## config.mk

```make
export PLATFORM = ihp-sg13g2
export DESIGN_NAME = bshift_arb
export DESIGN_NICKNAME = d
export VERILOG_FILES = /design/src/rtl/bshift_pkg.sv /design/src/rtl/rot8_core.sv /design/src/rtl/bshift_arb.sv
export SDC_FILE = /design/constraint.sdc
export NUM_CORES = 1
export LEC_CHECK = 0
export ABC_AREA = 1
export BUFFER_PORTS_ARGS = -buffer_cell sg13g2_buf_2
export CELL_PAD_IN_SITES_DETAIL_PLACEMENT = 1
export CELL_PAD_IN_SITES_GLOBAL_PLACEMENT = 2
export CORE_MARGIN = 18
export CORE_UTILIZATION = 29
export DETAILED_ROUTE_END_ITERATION = 8
export PLACE_DENSITY = 0.81
export SETUP_SLACK_MARGIN = 0.2
export SKIP_CTS_REPAIR_TIMING = 1
export SLEW_MARGIN = 10
export SYNTH_ARGS = -nofsm -noshare
export SYNTH_HDL_FRONTEND = slang
export SYNTH_SLANG_ARGS = --single-unit
```

## constraint.sdc

```tcl
create_clock -name clk -period 1.3 [get_ports clk]
set_input_delay 0.065 -clock clk [delete_from_list [all_inputs] [get_ports clk]]
set_output_delay 0.065 -clock clk [all_outputs]
set_load 0.01 [all_outputs]
```

## src/rtl/bshift_pkg.sv

```systemverilog
// Shared types and widths for the bshift_arb round-robin rotate sequencer.
package bshift_pkg;

  localparam int DATA_W = 8;
  localparam int AMT_W  = 3;
  localparam int ID_W   = 2;

  typedef enum logic {
    IDLE = 1'b0,
    FULL = 1'b1
  } bsa_state_t;

  typedef struct packed {
    logic            found;
    logic [ID_W-1:0] idx;
  } grant_t;

endpackage

```

## src/rtl/rot8_core.sv

```systemverilog
// Combinational 8-bit rotator: dir=0 rotates right, dir=1 rotates left.
module rot8_core
  import bshift_pkg::*;
(
  input  logic [DATA_W-1:0] din,
  input  logic [AMT_W-1:0]  amt,
  input  logic              dir,
  output logic [DATA_W-1:0] dout
);

  // NOTE: every always_comb output gets a default first so no path can infer a latch.
  always_comb begin
    dout = '0;
    // Index arithmetic is 3 bits wide, so the wrap modulo 8 falls out for free.
    for (int i = 0; i < DATA_W; i++) begin
      if (dir) dout[i] = din[3'(i) - amt];
      else     dout[i] = din[3'(i) + amt];
    end
  end

endmodule

```

## src/rtl/bshift_arb.sv

```systemverilog
// Round-robin arbiter sharing one rot8_core between N_REQ requesters, with a
// registered valid/ready response. Define BSHIFT_ARB_DIR_EN to add per-request rotate-left.
module bshift_arb
  import bshift_pkg::*;
#(
  parameter int N_REQ = 2
) (
  input  logic                    clk,
  input  logic                    rst,
  input  logic [N_REQ-1:0]        req_valid,
  output logic [N_REQ-1:0]        req_ready,
  input  logic [DATA_W*N_REQ-1:0] req_data,
  input  logic [AMT_W*N_REQ-1:0]  req_amt,
`ifdef BSHIFT_ARB_DIR_EN
  input  logic [N_REQ-1:0]        req_dir,
`endif
  output logic                    rsp_valid,
  input  logic                    rsp_ready,
  output logic [DATA_W-1:0]       rsp_data,
  output logic [ID_W-1:0]         rsp_id
);

  bsa_state_t        state_q, state_d;
  logic [DATA_W-1:0] rsp_data_q, rsp_data_d;
  logic [ID_W-1:0]   rsp_id_q, rsp_id_d;
  logic [ID_W-1:0]   ptr_q, ptr_d;

  grant_t            grant;
  logic              can_acc;
  logic              xfer;
  logic [DATA_W-1:0] win_data;
  logic [AMT_W-1:0]  win_amt;
  logic              win_dir;
  logic [DATA_W-1:0] rot_out;

  // First valid requester at or after ptr, wrapping modulo N_REQ. Scanning
  // downward in offset lets the closest candidate overwrite farther ones.
  function automatic grant_t rr_pick(input logic [N_REQ-1:0] valid,
                                     input logic [ID_W-1:0]  ptr);
    grant_t g;
    int     k;
    g = '{found: 1'b0, idx: '0};
    for (int i = N_REQ - 1; i >= 0; i--) begin
      k = (int'(ptr) + i) % N_REQ;
      if (valid[k]) begin
        g.found = 1'b1;
        g.idx   = ID_W'(k);
      end
    end
    return g;
  endfunction

  always_comb begin
    grant    = rr_pick(req_valid, ptr_q);
    can_acc  = (state_q == IDLE) || rsp_ready;
    xfer     = can_acc && grant.found;
    req_ready = '0;
    win_data = '0;
    win_amt  = '0;
    win_dir  = 1'b0;
    for (int k = 0; k < N_REQ; k++) begin
      // Grant is gated by rst so clients see no accept while reset is held.
      req_ready[k] = xfer && !rst && (grant.idx == ID_W'(k));
      if (grant.idx == ID_W'(k)) begin
        win_data = req_data[DATA_W*k +: DATA_W];
        win_amt  = req_amt[AMT_W*k +: AMT_W];
`ifdef BSHIFT_ARB_DIR_EN
        win_dir  = req_dir[k];
`endif
      end
    end
  end

  rot8_core u_rot (
    .din  (win_data),
    .amt  (win_amt),
    .dir  (win_dir),
    .dout (rot_out)
  );

  always_comb begin
    state_d    = state_q;
    rsp_data_d = rsp_data_q;
    rsp_id_d   = rsp_id_q;
    ptr_d      = ptr_q;
    if (xfer) begin
      // A load in FULL retires the old result on the same edge.
      state_d    = FULL;
      rsp_data_d = rot_out;
      rsp_id_d   = grant.idx;
      ptr_d      = (grant.idx == ID_W'(N_REQ - 1)) ? '0 : grant.idx + 1'b1;
    end else if (state_q == FULL && rsp_ready) begin
      state_d = IDLE;
    end
  end

  // NOTE: sequential state uses non-blocking assignments so all flops update together.
  always_ff @(posedge clk or posedge rst) begin
    if (rst) begin
      state_q    <= IDLE;
      rsp_data_q <= '0;
      rsp_id_q   <= '0;
      ptr_q      <= '0;
    end else begin
      state_q    <= state_d;
      rsp_data_q <= rsp_data_d;
      rsp_id_q   <= rsp_id_d;
      ptr_q      <= ptr_d;
    end
  end

  assign rsp_valid = (state_q == FULL);
  assign rsp_data  = rsp_data_q;
  assign rsp_id    = rsp_id_q;

endmodule

```

Word-level counts from Yosys, hierarchy flattened
Cells that the tools add are included.
W data, S select, Z words.
{ "word_totals": {"ff_bits": 12, "in_bits": 27, "elab_cells": 65} }
{ "op_classes": {"add_sub_neg": 9, "order_cmp": 10, "n_eq_ne": 1, "n_mux": 30, "bitwise_logic": 2, "reduce_logical": 9} }
{ "ops": {"columns": ["op", "n"], "rows": [
  ["$lt A3 B4 Y1 const B", 8],
  ["$bmux W1 S3", 8],
  ["$mux W1", 16],
  ["$mux W8", 2],
  ["$add A3 B3 Y3 const A", 4],
  ["$mux W3", 4],
  ["$add A2 B3 Y3 const A", 2],
  ["$logic_and A1 B1 Y1", 5],
  ["$add A1 B3 Y3 const A", 1],
  ["$lt A2 B3 Y1 const B", 1],
  ["$add A1 B1 Y1 const B", 2],
  ["$eq A2 B1 Y1 const B", 1],
  ["$logic_not A2 Y1", 1],
  ["$lt A1 B2 Y1 const B", 1],
  ["$reduce_bool A2 Y1", 1],
  ["$and A1 B1 Y1 const A", 1],
  ["$logic_not A1 Y1", 1],
  ["$logic_or A1 B1 Y1", 1],
  ["$not A1 Y1", 1]
]} }

Logic depth before layout (Yosys ltp)
Gate-level depths: netlist (run 1).
{ "depth": {"depth_word": 13, "mapped_depth": 13, "mapped_depth_nobuf": 12} }

Modules after synthesis
A second synthesis (run 1) with hierarchy kept.
{ "hier_totals": {"cells_unflattened": 235, "area_unflattened_um2": 2407.7} }
{ "by_module_without_submodules": {"columns": ["module", "n_inst", "cells_per_inst", "area_each_um2", "seq_area_each_um2"], "rows": [
  ["bshift_arb", 1, 97, 1221.1, 538.9],
  ["rot8_core", 1, 138, 1186.6, 0.0]
]} }

Worst setup path before layout (run 1)
Ideal clock, no wire load.
{ "synth_timing": {"path_type": "register -> register", "from": "register ptr_q[0]", "to": "register rsp_data_q[1] (netlist: rsp_data[1])", "t_arrival_ns": 0.930, "slack_ns": 0.252, "stages_incl_launch_ff": 14, "cell_sequence": "dfrbpq_1 -> inv_4 -> nand2_2 -> nand2_2 -> nand2_2 -> nand2_2 -> buf_8 -> nand2_2 -> nand2_2 -> nand2_1 -> nand2_1 -> nand2_1 -> nand3_1 -> nand2_1"} }
{ "synth_via": {"elab_chain_cells": 12, "elab_cells_between_ends": 19, "classes_between": "add/sub: 2; eq/ne: 1; mux: 13; bitwise: 1; reduce/logical: 2"} }
{ "synth_rtl": {"columns": ["item", "line_no", "text"], "rows": [
  ["from (decl)", "bshift_arb.sv:26", "logic [ID_W-1:0] ptr_q, ptr_d;"],
  ["from (signal assigned)", "bshift_arb.sv:108", "ptr_q <= ptr_d;"],
  ["$add A1 B1 Y1", "bshift_arb.sv:44", "k = (int'(ptr) + i) % N_REQ;"],
  ["$mux W1 (implied by the code) (3 in a row)", "bshift_arb.sv:45", "if (valid[k]) begin"],
  ["$mux W3", "bshift_arb.sv:45", null],
  ["$mux W3 *", "bshift_arb.sv:45", null],
  ["$logic_not A2 Y1", "bshift_arb.sv:64", "if (grant.idx == ID_W'(k)) begin"],
  ["$mux W3 (2 in a row)", "bshift_arb.sv:64", null],
  ["$add A1 B3 Y3", "rot8_core.sv:17", "else dout[i] = din[3'(i) + amt];"],
  ["$bmux W1 S3", "rot8_core.sv:17", null],
  ["$mux W1 (implied by the code)", "rot8_core.sv:17", null],
  ["to (signal assigned)", "bshift_arb.sv:106", "rsp_data_q <= rsp_data_d;"],
  ["to (decl)", "bshift_arb.sv:24", "logic [DATA_W-1:0] rsp_data_q, rsp_data_d;"]
]} }
Mark *: on every way between the ends. The rest lies on a longest branch, timed or not. The select of a mux whose other input is x is not followed.
A chain may end at the register's enable or synchronous reset.

Worst setup path after layout (run 1)
Ends and elaborated chain as after synthesis.

==> results of run 1 <==
==> registers in the layout, indices dropped and copies added, names as in the netlist <==
name and cells:
rsp_data 8, rsp_id 1, rsp_valid 1, ptr_q 1
==> power by group through the flow <==
stage	Combinational, mW	Clock (mW)	Sequential (mW)
2_1_floorplan	0.291	0	0.605
3_3_place_gp	0.442	0	0.588
3_5_place_dp	0.446	0	0.591
4_1_cts	0.448	0.163	0.587
5_1_grt	0.591	0.172	0.594
6_report	0.522	0.159	0.586
==> metrics by stage <==
step / hold WS [ns] / utilization
after floorplan: 0.168 / -
after global placement: 0.281 / 0.340
after detailed placement: 0.285 / 0.340
after CTS: 0.129 / 0.347
after global routing: 0.141 / 0.387
final: 0.130 / 0.387
==> layer usage <==
metal | vias up | GRT usage | share of wire | wire length (um)
Metal3 | 6 | 0.0747 | 0.43 | 2150
Metal5 | - | 0 | 0 | 0
Metal1 | 729 | - | - | -
Metal4 | 0 | 0 | 0.0094 | 47
Metal2 | 577 | 0.113 | 0.56 | 2790
==> how the worst min path moves through the flow <==
stage                     start  cells after the start            to  slack [ns]
floorplan                   rst                      1  req_ready[0]        0.17
global placement    rsp_data[5]                      2   rsp_data[5]        0.28
detailed placement  rsp_data[1]                      2   rsp_data[1]        0.28
CTS                   rsp_ready                      3     rsp_valid        0.13
global route          rsp_ready                      3     rsp_valid        0.14
finish                rsp_ready                      3     rsp_valid        0.13
==> cell usage after synthesis (2+ instances only) <==
library cell | instances | area share
xnor2_1 | 4 | 0.028
inv_1 | 22 | 0.058
a21oi_1 | 4 | 0.018
nand2b_1 | 5 | 0.022
dfrbpq_1 | 11 | 0.26
nand2_1 | 71 | 0.25
buf_8 | 4 | 0.046
nor2_1 | 4 | 0.014
nand2_2 | 17 | 0.090
nand3_1 | 34 | 0.15
buf_4 | 2 | 0.014
==> layout make-up <==
class                      count  area (um2)
clock inverter                 1        5.44
multi-input combinational    145        1330
timing repair buffer          74         644
inverter                      23         131
clock buffer                   3        43.5
sequential                    11         541
tie                            1        7.26
fill                         581        4280
==> worst max-delay path, delay by kind of cell (launching register included) <==
family / cells / cell delay, ns
flip-flops: 1 / 0.20
buffers and inverters: 4 / 0.33
AND/OR/NAND/NOR: 8 / 0.53
AO/OA/AOI/OAI: 1 / 0.06
==> logic make-up after synthesis <==
logic type | Yosys count
buf+inv | 31
simple gates | 134
xor+xnor | 4
flops | 11
compound gates | 7
other cells | 1
==> results.md, run 1 <==
* Outcome: complete, no violations
* Gr usage total at 0.0459
* Max FO, Critical Path at 7
* Design Area, Final at 2700 um2
* Via count at 1312
* Initial antenna violation count at 0
* WP data required at 1.35 ns
* Leak pwr at 250 nW
* Flop pwr share at 0.463
* Critical path destination: rsp_data[1]
* Critical path capture point type: register
* Via-to-Cell Ratio at 5.09
* Placed cell area at 2380 um2
* Most frequent cells in the layout: nand2_1 (50), buf_2 (46), nand2_2 (38), nand3_1 (34), buf_1 (26)
* Finished Layout Cells at 258
* Die Span Y at 120 um
* Root Driver: buf_4
* R2r setup slk at 0.06 ns
* Max-cap violations at 0
* Reg2reg path depth at 13
* DR iter-0 viols at 40
* Power density cells at 468 nW/um2
* Post-synth net total at 215
* Core box area at 6990 um2
* CP max-delay cell: dfrbpq_2
* Max frequency at 804 MHz
* Die area at 14500 um2
* Internal cell power at 0.878 mW
* H-tree depth at 1
* Largest net degree at the start of global routing at 9
* FF+latch count, synth at 11
* Pre-CTS setup slack at 0.0178 ns
* Setup_tns at 0 ns
* XOR/XNOR Fraction of Synth Area at 0.0281
* Post-synthesis compound-gate area fraction at 0.0334
* Die width at 120 um
* Max_slew headroom at 0.914
* Grt ovf at 0
* I/O pins at 40
* Max-fanout violation count at 0
* DRC at 0
* Vias in the first global route at 1371
* Nets at 286
* Least-Margin Pin Slew at 0.216 ns
* Dpl hpwl at 4010 um
* Setup slack after layout at 0.0566 ns
* Most common cell after layout, fill and taps aside: nand2_1
* Switch Pwr at 0.388 mW
* Clock Latency Late Sink at 0.17 ns
* Synth cell types at 21
* Synth warn at 1
* CTS tree: done
* CP most frequent cell: nand2_2
* Share of power burned in the clock network at 0.125
* Routed WL per cell at 19.3 um
* Syn Area/Cell at 11.0 um2
* Origin of the worst setup path: ptr_q[0]
* Share of cells above drive strength 1 at 0.364
* Min-Delay Path Class: in -> reg
* Worst vdd ir at 2.37 mV
* Synthesized instance count at 188
* Tmin final at 1.24 ns
* Total Routed Length at 4990 um
* Startpoint Class: register
* Clk buf depth at 2
* Comb power frac at 0.412
* WP data arrival at 1.30 ns
* Worst Setup Path Type: reg -> reg
* Initial core utilization at 0.295
* Fin crit share at 0.956
* P&R area growth vs syn at 31.0%
* Mapped Area at 2060 um2
* Clk slew on worst S/H paths at 0.04 ns
* Router iterations before antenna repair at 4
* Largest family of logic cells by synthesized area: simple AND/OR/NAND/NOR gates
* Sequential fraction of the synthesis area at 0.261
* Placed Cells at 232
* Final setup viols at 0
* Fin. Hold Viols at 0
* Sw frac at 0.306
* Simple-Gate Fraction of Synth Area at 0.543
* Global placement routability congestion at 0.504
* Port Buffers at 38
* Crit-path cells: inv_4 > nand2_2 > nand2_2 > buf_1 > nand2_2 > nand2_2 > buf_1 > buf_1 > nor2_2 > a21oi_1 > nand2_1 > nand3_1 > nand2_1
* Ant. Diodes at 0
* Clock Skews at 0.00312 ns
* Cell Rows at 22
* Clock sink count at 11
* Pwr Total at 1.27 mW
* First-pass GRT wire length at 7680 um
* R2r startpoint: ptr_q[0]
* # Taps at 0
* Reg-to-reg endpoint: rsp_data[1]
* Mux cell area share after synthesis at 0
* RSZ-0062 raised after global routing: true
* Total CTS buffers at 3
* Final slew viol count at 0
* Final ANT Viol Nets at 0
* Ys flop type: dfrbpq_1
* Crit-path max cell delay at 0.20 ns
Note: power is estimated with default switching activity, not from simulation.
==> run 2: changes to the inputs <==
--- a/config.mk
+++ b/config.mk
@@ -5,14 +5,14 @@
 export SDC_FILE = /design/constraint.sdc
 export NUM_CORES = 1
 export LEC_CHECK = 0
-export ABC_AREA = 1
+export ABC_AREA = 0
 export BUFFER_PORTS_ARGS = -buffer_cell sg13g2_buf_2
 export CELL_PAD_IN_SITES_DETAIL_PLACEMENT = 1
 export CELL_PAD_IN_SITES_GLOBAL_PLACEMENT = 2
 export CORE_MARGIN = 18
-export CORE_UTILIZATION = 29
+export CORE_UTILIZATION = 31
 export DETAILED_ROUTE_END_ITERATION = 8
-export PLACE_DENSITY = 0.81
+export PLACE_DENSITY = 0.8
 export SETUP_SLACK_MARGIN = 0.2
 export SKIP_CTS_REPAIR_TIMING = 1
 export SLEW_MARGIN = 10
==> results.md, run 2 <==
* Largest net degree at the start of global routing at 9 (unchanged)
* Flop pwr share at 0.507 (+0.044)
* Fin. Hold Viols at 0 (unchanged)
* Clock Skews at 0.000940 ns (-0.00218 ns)
* Startpoint Class: register
* Clk buf depth at 2 (unchanged)
* Clock Latency Late Sink at 0.17 ns (about the same)
* Crit-path max cell delay at 0.23 ns (+0.03 ns)
* Final core utilization at 0.422 (+0.0351)
* Gr usage total at 0.0480 (+0.00215)
* Via-to-Cell Ratio at 5.80 (+14%)
* Setup slack after layout at 0.0633 ns (+0.00674 ns)
* P&R area growth vs syn at 29.2%
* WP data arrival at 1.29 ns (about the same)
* Leak pwr at 194 nW (-22%)
* Worst Setup Path Type: reg -> reg
* H-tree depth at 1 (unchanged)
* Dpl hpwl at 3590 um (-10%)
* Via count at 922 (-30%)
* Clock sink count at 11 (unchanged)
* Outcome: complete, no violations
* Vias in the first global route at 1022 (-25%)
* Die Span Y at 111 um (-7.5%)
* Share of power burned in the clock network at 0.133 (+0.008)
* Area leader, netlist: dfrbpq_1
* Synth cell types at 20 (-4.8%)
* Nets at 187 (-35%)
* Max frequency at 809 MHz (+0.54%)
* Final ANT Viol Nets at 0 (unchanged)
* Sw frac at 0.235 (-0.0710)
* Tmin final at 1.24 ns (-0.00674 ns)
* Crit-path cells: nand2b_2 > and2_2 > mux2_2 > buf_8 > mux2_1 > mux2_1 > mux2_1
* Comb power frac at 0.359 (-0.053)
* Max-cap violations at 0 (unchanged)
* Syn Area/Cell at 16.0 um2 (+46%)
* Max reg flops at 8 (unchanged)
* Final slew viol count at 0 (unchanged)
* Crit-path leading delay family: multiplexers
* Max_slew headroom at 0.913 (-0.00116)
* Worst vdd ir at 3.22 mV (+36%)
* Root Driver: buf_4
* CTS tree: done
* FF+latch count, synth at 11 (unchanged)
* Initial core utilization at 0.327 (+0.0313)
* Mapped Area at 1760 um2 (-15%)
* Grt ovf at 0 (unchanged)
* Synth warn at 1 (unchanged)
* DR iter-0 viols at 37 (-7.5%)
* Post-synth net total at 137 (-36%)
* Max FO, Critical Path at 5 (-2)
* Die width at 111 um (-7.5%)
* First-pass GRT wire length at 6670 um (-13%)
* DRC at 0 (unchanged)
* Sequential fraction of the synthesis area at 0.307 (+0.0456)
* Synth top area cells: dfrbpq_1 (31%), mux2_1 (29%), a21oi_1 (8.8%)
* Commonest cells post-synth: mux2_1 (28), a21oi_1 (17), nor2b_1 (17), dfrbpq_1 (11), a221oi_1 (8)
* Die area at 12400 um2 (-15%)
* Least-Margin Pin Slew at 0.218 ns (+0.00292 ns)
* Finished Layout Cells at 159 (-38%)
* Pwr Total at 1.19 mW (-6.4%)
* Clk slew on worst S/H paths at 0.04 ns (about the same)
* Core box area at 5380 um2 (-23%)
* Router iterations before antenna repair at 4 (unchanged)
* Power density cells at 522 nW/um2 (+11%)
* Count leader, synth: mux2_1
* Top cell type's share of synthesized area at 0.307 (+0.0456)
* CP max-delay cell: mux2_2
* Synthesized instance count at 110 (-41%)
* Most frequent cells in the layout: buf_2 (42), mux2_1 (27), nor2b_1 (17), a21oi_1 (14), dfrbpq_1 (10)
* Final setup viols at 0 (unchanged)
* Placed Cells at 151 (-35%)
* Internal cell power at 0.907 mW (+3.2%)
* Min-Delay Path Class: in -> reg
* Ant. Diodes at 0 (unchanged)
* Sum of buffers and inverters on the critical path at 1 (-3)
* I/O pins at 40 (unchanged)
* Port Buffers at 38 (unchanged)
* Pre-CTS setup slack at -0.0221 ns (-0.0400 ns)
* RSZ-0062 raised after global routing: true
* CP most frequent cell: mux2_1
* WP data required at 1.36 ns (about the same)
* Max-fanout violation count at 0 (unchanged)
* Total Routed Length at 4310 um (-14%)
* Critical path capture point type: register
* Ys flop type: dfrbpq_1
* Total CTS buffers at 3 (unchanged)
* Share of cells above drive strength 1 at 0.358 (-0.00585)
* Routed WL per cell at 27.1 um (+40%)
* Cell Rows at 19 (-14%)
* Global placement routability congestion at 0.529 (+5.0%)
* Switch Pwr at 0.279 mW (-28%)
* # Taps at 0 (unchanged)
* Initial antenna violation count at 0 (unchanged)
* Most common cell after layout, fill and taps aside: buf_2
* Fin crit share at 0.951 (-0.00518)
run 2: logic make-up (layout without fill, tap and decap cells):
logic type	Yosys count	after routing	synth area share
other	1	1	0.00413
multiplexers	29	29	0.301
buffers and inverters	11	60	0.0589
AO/OA/AOI/OAI	25	25	0.154
AND/OR/NAND/NOR	30	30	0.151
flip-flops	11	11	0.307
XOR/XNOR	3	3	0.0248
run 2: layout make-up:
class | instances | area (um2)
clock inverter | 1 | 5.44
tie | 1 | 7.26
sequential | 11 | 541
timing repair buffer | 55 | 541
fill | 390 | 3110
clock buffer | 3 | 43.5
multi-input combinational | 87 | 1130
inverter | 1 | 5.44
run 2: through the flow:
| stage | hold WS [ns] | cell area, um2 | setup TNS, ns |
|---|---|---|---|
| floorplan | 0.176 | 1760 | 0 |
| global placement | 0.265 | 2100 | 0 |
| detailed placement | 0.276 | 2100 | -0.119 |
| CTS | 0.0990 | 2150 | -0.271 |
| global route | 0.122 | 2270 | -0.00649 |
| finish | 0.0974 | 2270 | 0 |
run 2: routing by layer:
| metal | track usage | vias up | wire [um] |
|---|---|---|---|
| Metal1 | - | 500 | - |
| Metal2 | 0.121 | 412 | 2330 |
| Metal3 | 0.0766 | 10 | 1960 |
| Metal4 | 0 | 0 | 20 |
| Metal5 | 0 | - | 0 |
run 2: tightest hold or removal path, delay by kind of cell:
kind | cells | cell delay (ns)
and+or+nand+nor | 2 | 0.08
buffers and inverters | 1 | 0.07
run 2: final timing paths:
path | end | slack, ns | depth (start not counted) | startpoint
hold / removal | rsp_valid | 0.1 | 3 | req_valid[0]
setup / recovery | rsp_data[3] | 0.06 | 7 | ptr_q[0]
min in group asynchronous | rsp_data[7] | 0.26 | 2 | rst
max in group asynchronous | ptr_q[0] | 0.87 | 3 | rst
setup reg to reg | rsp_data[3] | 0.06 | 7 | ptr_q[0]
hold reg to reg | rsp_valid | 0.32 | 2 | rsp_valid
run 2: power groups by stage:
| stage | Sequential, mW | Clock [mW] | Combinational, mW |
|---|---|---|---|
| final | 0.602 | 0.158 | 0.426 |
| after global routing | 0.609 | 0.182 | 0.465 |
| after CTS | 0.603 | 0.162 | 0.396 |
| after detailed placement | 0.607 | 0 | 0.395 |
| after global placement | 0.603 | 0 | 0.384 |
| after floorplan | 0.616 | 0 | 0.241 |
==> run 3: changes to the inputs <==
--- a/config.mk
+++ b/config.mk
@@ -12,6 +12,7 @@
 export CORE_MARGIN = 18
 export CORE_UTILIZATION = 31
 export DETAILED_ROUTE_END_ITERATION = 8
+export MAX_ROUTING_LAYER = Metal4
 export PLACE_DENSITY = 0.8
 export SETUP_SLACK_MARGIN = 0.2
 export SKIP_CTS_REPAIR_TIMING = 1
==> results.md, run 3 (same netlist as run 2, synthesis figures left out) <==
* Final slew viol count at 0 (unchanged)
* Nets at 188 (+0.53%)
* Initial core utilization at 0.327 (unchanged)
* Total CTS buffers at 3 (unchanged)
* Least-Margin Pin Slew at 0.221 ns (+0.00303 ns)
* Port Buffers at 38 (unchanged)
* Die width at 111 um (unchanged)
* Clock sink count at 11 (unchanged)
* Max-cap violations at 0 (unchanged)
* Global placement routability congestion at 0.658 (+25%)
* Most frequent cells in the layout: buf_2 (43), mux2_1 (27), nor2b_1 (17), a21oi_1 (13)
* R2r setup slk at 0.07 ns (about the same)
* H-tree depth at 1 (unchanged)
* WP data required at 1.36 ns (about the same)
* DRC at 0 (unchanged)
* Hold WS at 0.0955 ns (-0.00191 ns)
* Max-fanout violation count at 0 (unchanged)
* Setup_tns at 0 ns (unchanged)
* Grt ovf at 0 (unchanged)
* Design Area, Final at 2260 um2 (-0.48%)
* Outcome: complete, no violations
* Final setup viols at 0 (unchanged)
* Routed WL per cell at 26.8 um (-1.3%)
* Dpl hpwl at 3590 um (unchanged)
* Initial antenna violation count at 0 (unchanged)
* Min-Delay Path Class: in -> reg
* Metal3 WL at 1970 um (+0.36%)
* Via-to-Cell Ratio at 5.80 (about the same)
* Final core utilization at 0.420 (-0.00202)
* Max frequency at 812 MHz (+0.42%)
* I/O pins at 40 (unchanged)
* Placed cell area at 2100 um2 (unchanged)
* Clk slew on worst S/H paths at 0.04 ns (about the same)
* Power density cells at 522 nW/um2 (about the same)
* Share of cells above drive strength 1 at 0.363 (+0.00401)
* Max FO, Critical Path at 5 (unchanged)
* P&R area growth vs syn at 28.6%
* Largest net degree at the start of global routing at 9 (unchanged)
* Finished Layout Cells at 160 (+0.63%)
* Vias in the first global route at 1019 (-0.29%)
* Router iterations before antenna repair at 4 (unchanged)
* # Taps at 0 (unchanged)
* Final ANT Viol Nets at 0 (unchanged)
* Critical path capture point type: register
* Max_slew headroom at 0.912 (-0.00121)
* Die area at 12400 um2 (unchanged)
* Fillers at 390 (unchanged)
* Fin. Hold Viols at 0 (unchanged)
* Leak pwr at 194 nW (about the same)
* Placed Cells at 151 (unchanged)
* Clock Skews at 0.000177 ns (-0.000763 ns)
* Metal2 wire length at 2280 um (-2.1%)
* Fin crit share at 0.947 (-0.00398)
* RSZ-0062 raised after global routing: true
* Die Span Y at 111 um (unchanged)
* Max reg flops at 8 (unchanged)
* Via count at 928 (+0.65%)
* Most common cell after layout, fill and taps aside: buf_2
* WP data arrival at 1.29 ns (about the same)
* DR iter-0 viols at 47 (+27%)
* Cell Rows at 19 (unchanged)
* Ant. Diodes at 0 (unchanged)
* Total Routed Length at 4280 um (-0.67%)
* Highest Signal Layer: Metal4
* Clk buf depth at 2 (unchanged)
* Sequential cell area at 541 um2 (unchanged)
* Startpoint Class: register
* Tmin final at 1.23 ns (-0.00517 ns)
* Core box area at 5380 um2 (unchanged)
* Multi-input logic area at 1130 um2 (+0.48%)
* Gr usage total at 0.0669 (+0.0189)
* Worst Setup Path Type: reg -> reg
* CTS tree: done
* Worst vdd ir at 3.22 mV (about the same)
* Clock Latency Late Sink at 0.17 ns (about the same)
* WL Metal4 at 33 um (+65%)
* First-pass GRT wire length at 6690 um (+0.21%)
* Root Driver: buf_4
-- run 3: area by class of cell --
cell class	instances	area share
Sequential cell	11	0.239
Tie cell	1	0.00321
Inverter	1	0.00241
Timing Repair Buffer	56	0.232
Clock inverter	1	0.00241
Clock buffer	3	0.0193
Multi-Input combinational cell	87	0.501
-- run 3: path summary, 6_finish.rpt --
path,cells after the start,startpoint,endpoint
setup reg to reg,7,ptr_q[0],rsp_data[6]
hold reg to reg,2,rsp_valid,rsp_valid
setup / recovery,7,ptr_q[0],rsp_data[6]
min in group asynchronous,2,rst,rsp_data[7]
max in group asynchronous,3,rst,rsp_valid
hold / removal,3,req_valid[0],rsp_valid
-- run 3: stage by stage --
| stage | setup WS [ns] | power, mW |
|---|---|---|
| 2_1_floorplan | 0.0401 | 0.857 |
| 3_3_place_gp | 0.0157 | 0.987 |
| 3_5_place_dp | -0.0221 | 1.00 |
| 4_1_cts | -0.0416 | 1.16 |
| 5_1_grt | 0.00746 | 1.25 |
| 6_report | 0.0685 | 1.18 |
-- run 3: worst max-delay path, cell delays in order, from the launching register on --
cell and delay (ns):
dfrbpq_2 0.19, nand2b_2 0.11, and2_2 0.12, mux2_2 0.18, buf_4 0.12, mux2_1 0.17, mux2_1 0.12, mux2_1 0.11
-- run 3: metal layers --
layer   vias up  track usage
Metal1      502            -
Metal4        0            0
Metal2      410        0.121
Metal5        -            -
Metal3       16       0.0766
-- run 3: power by group --
group,switching [mW],internal (mW)
clock network,0.0697,0.0870
logic,0.177,0.244
registers,0.0308,0.571
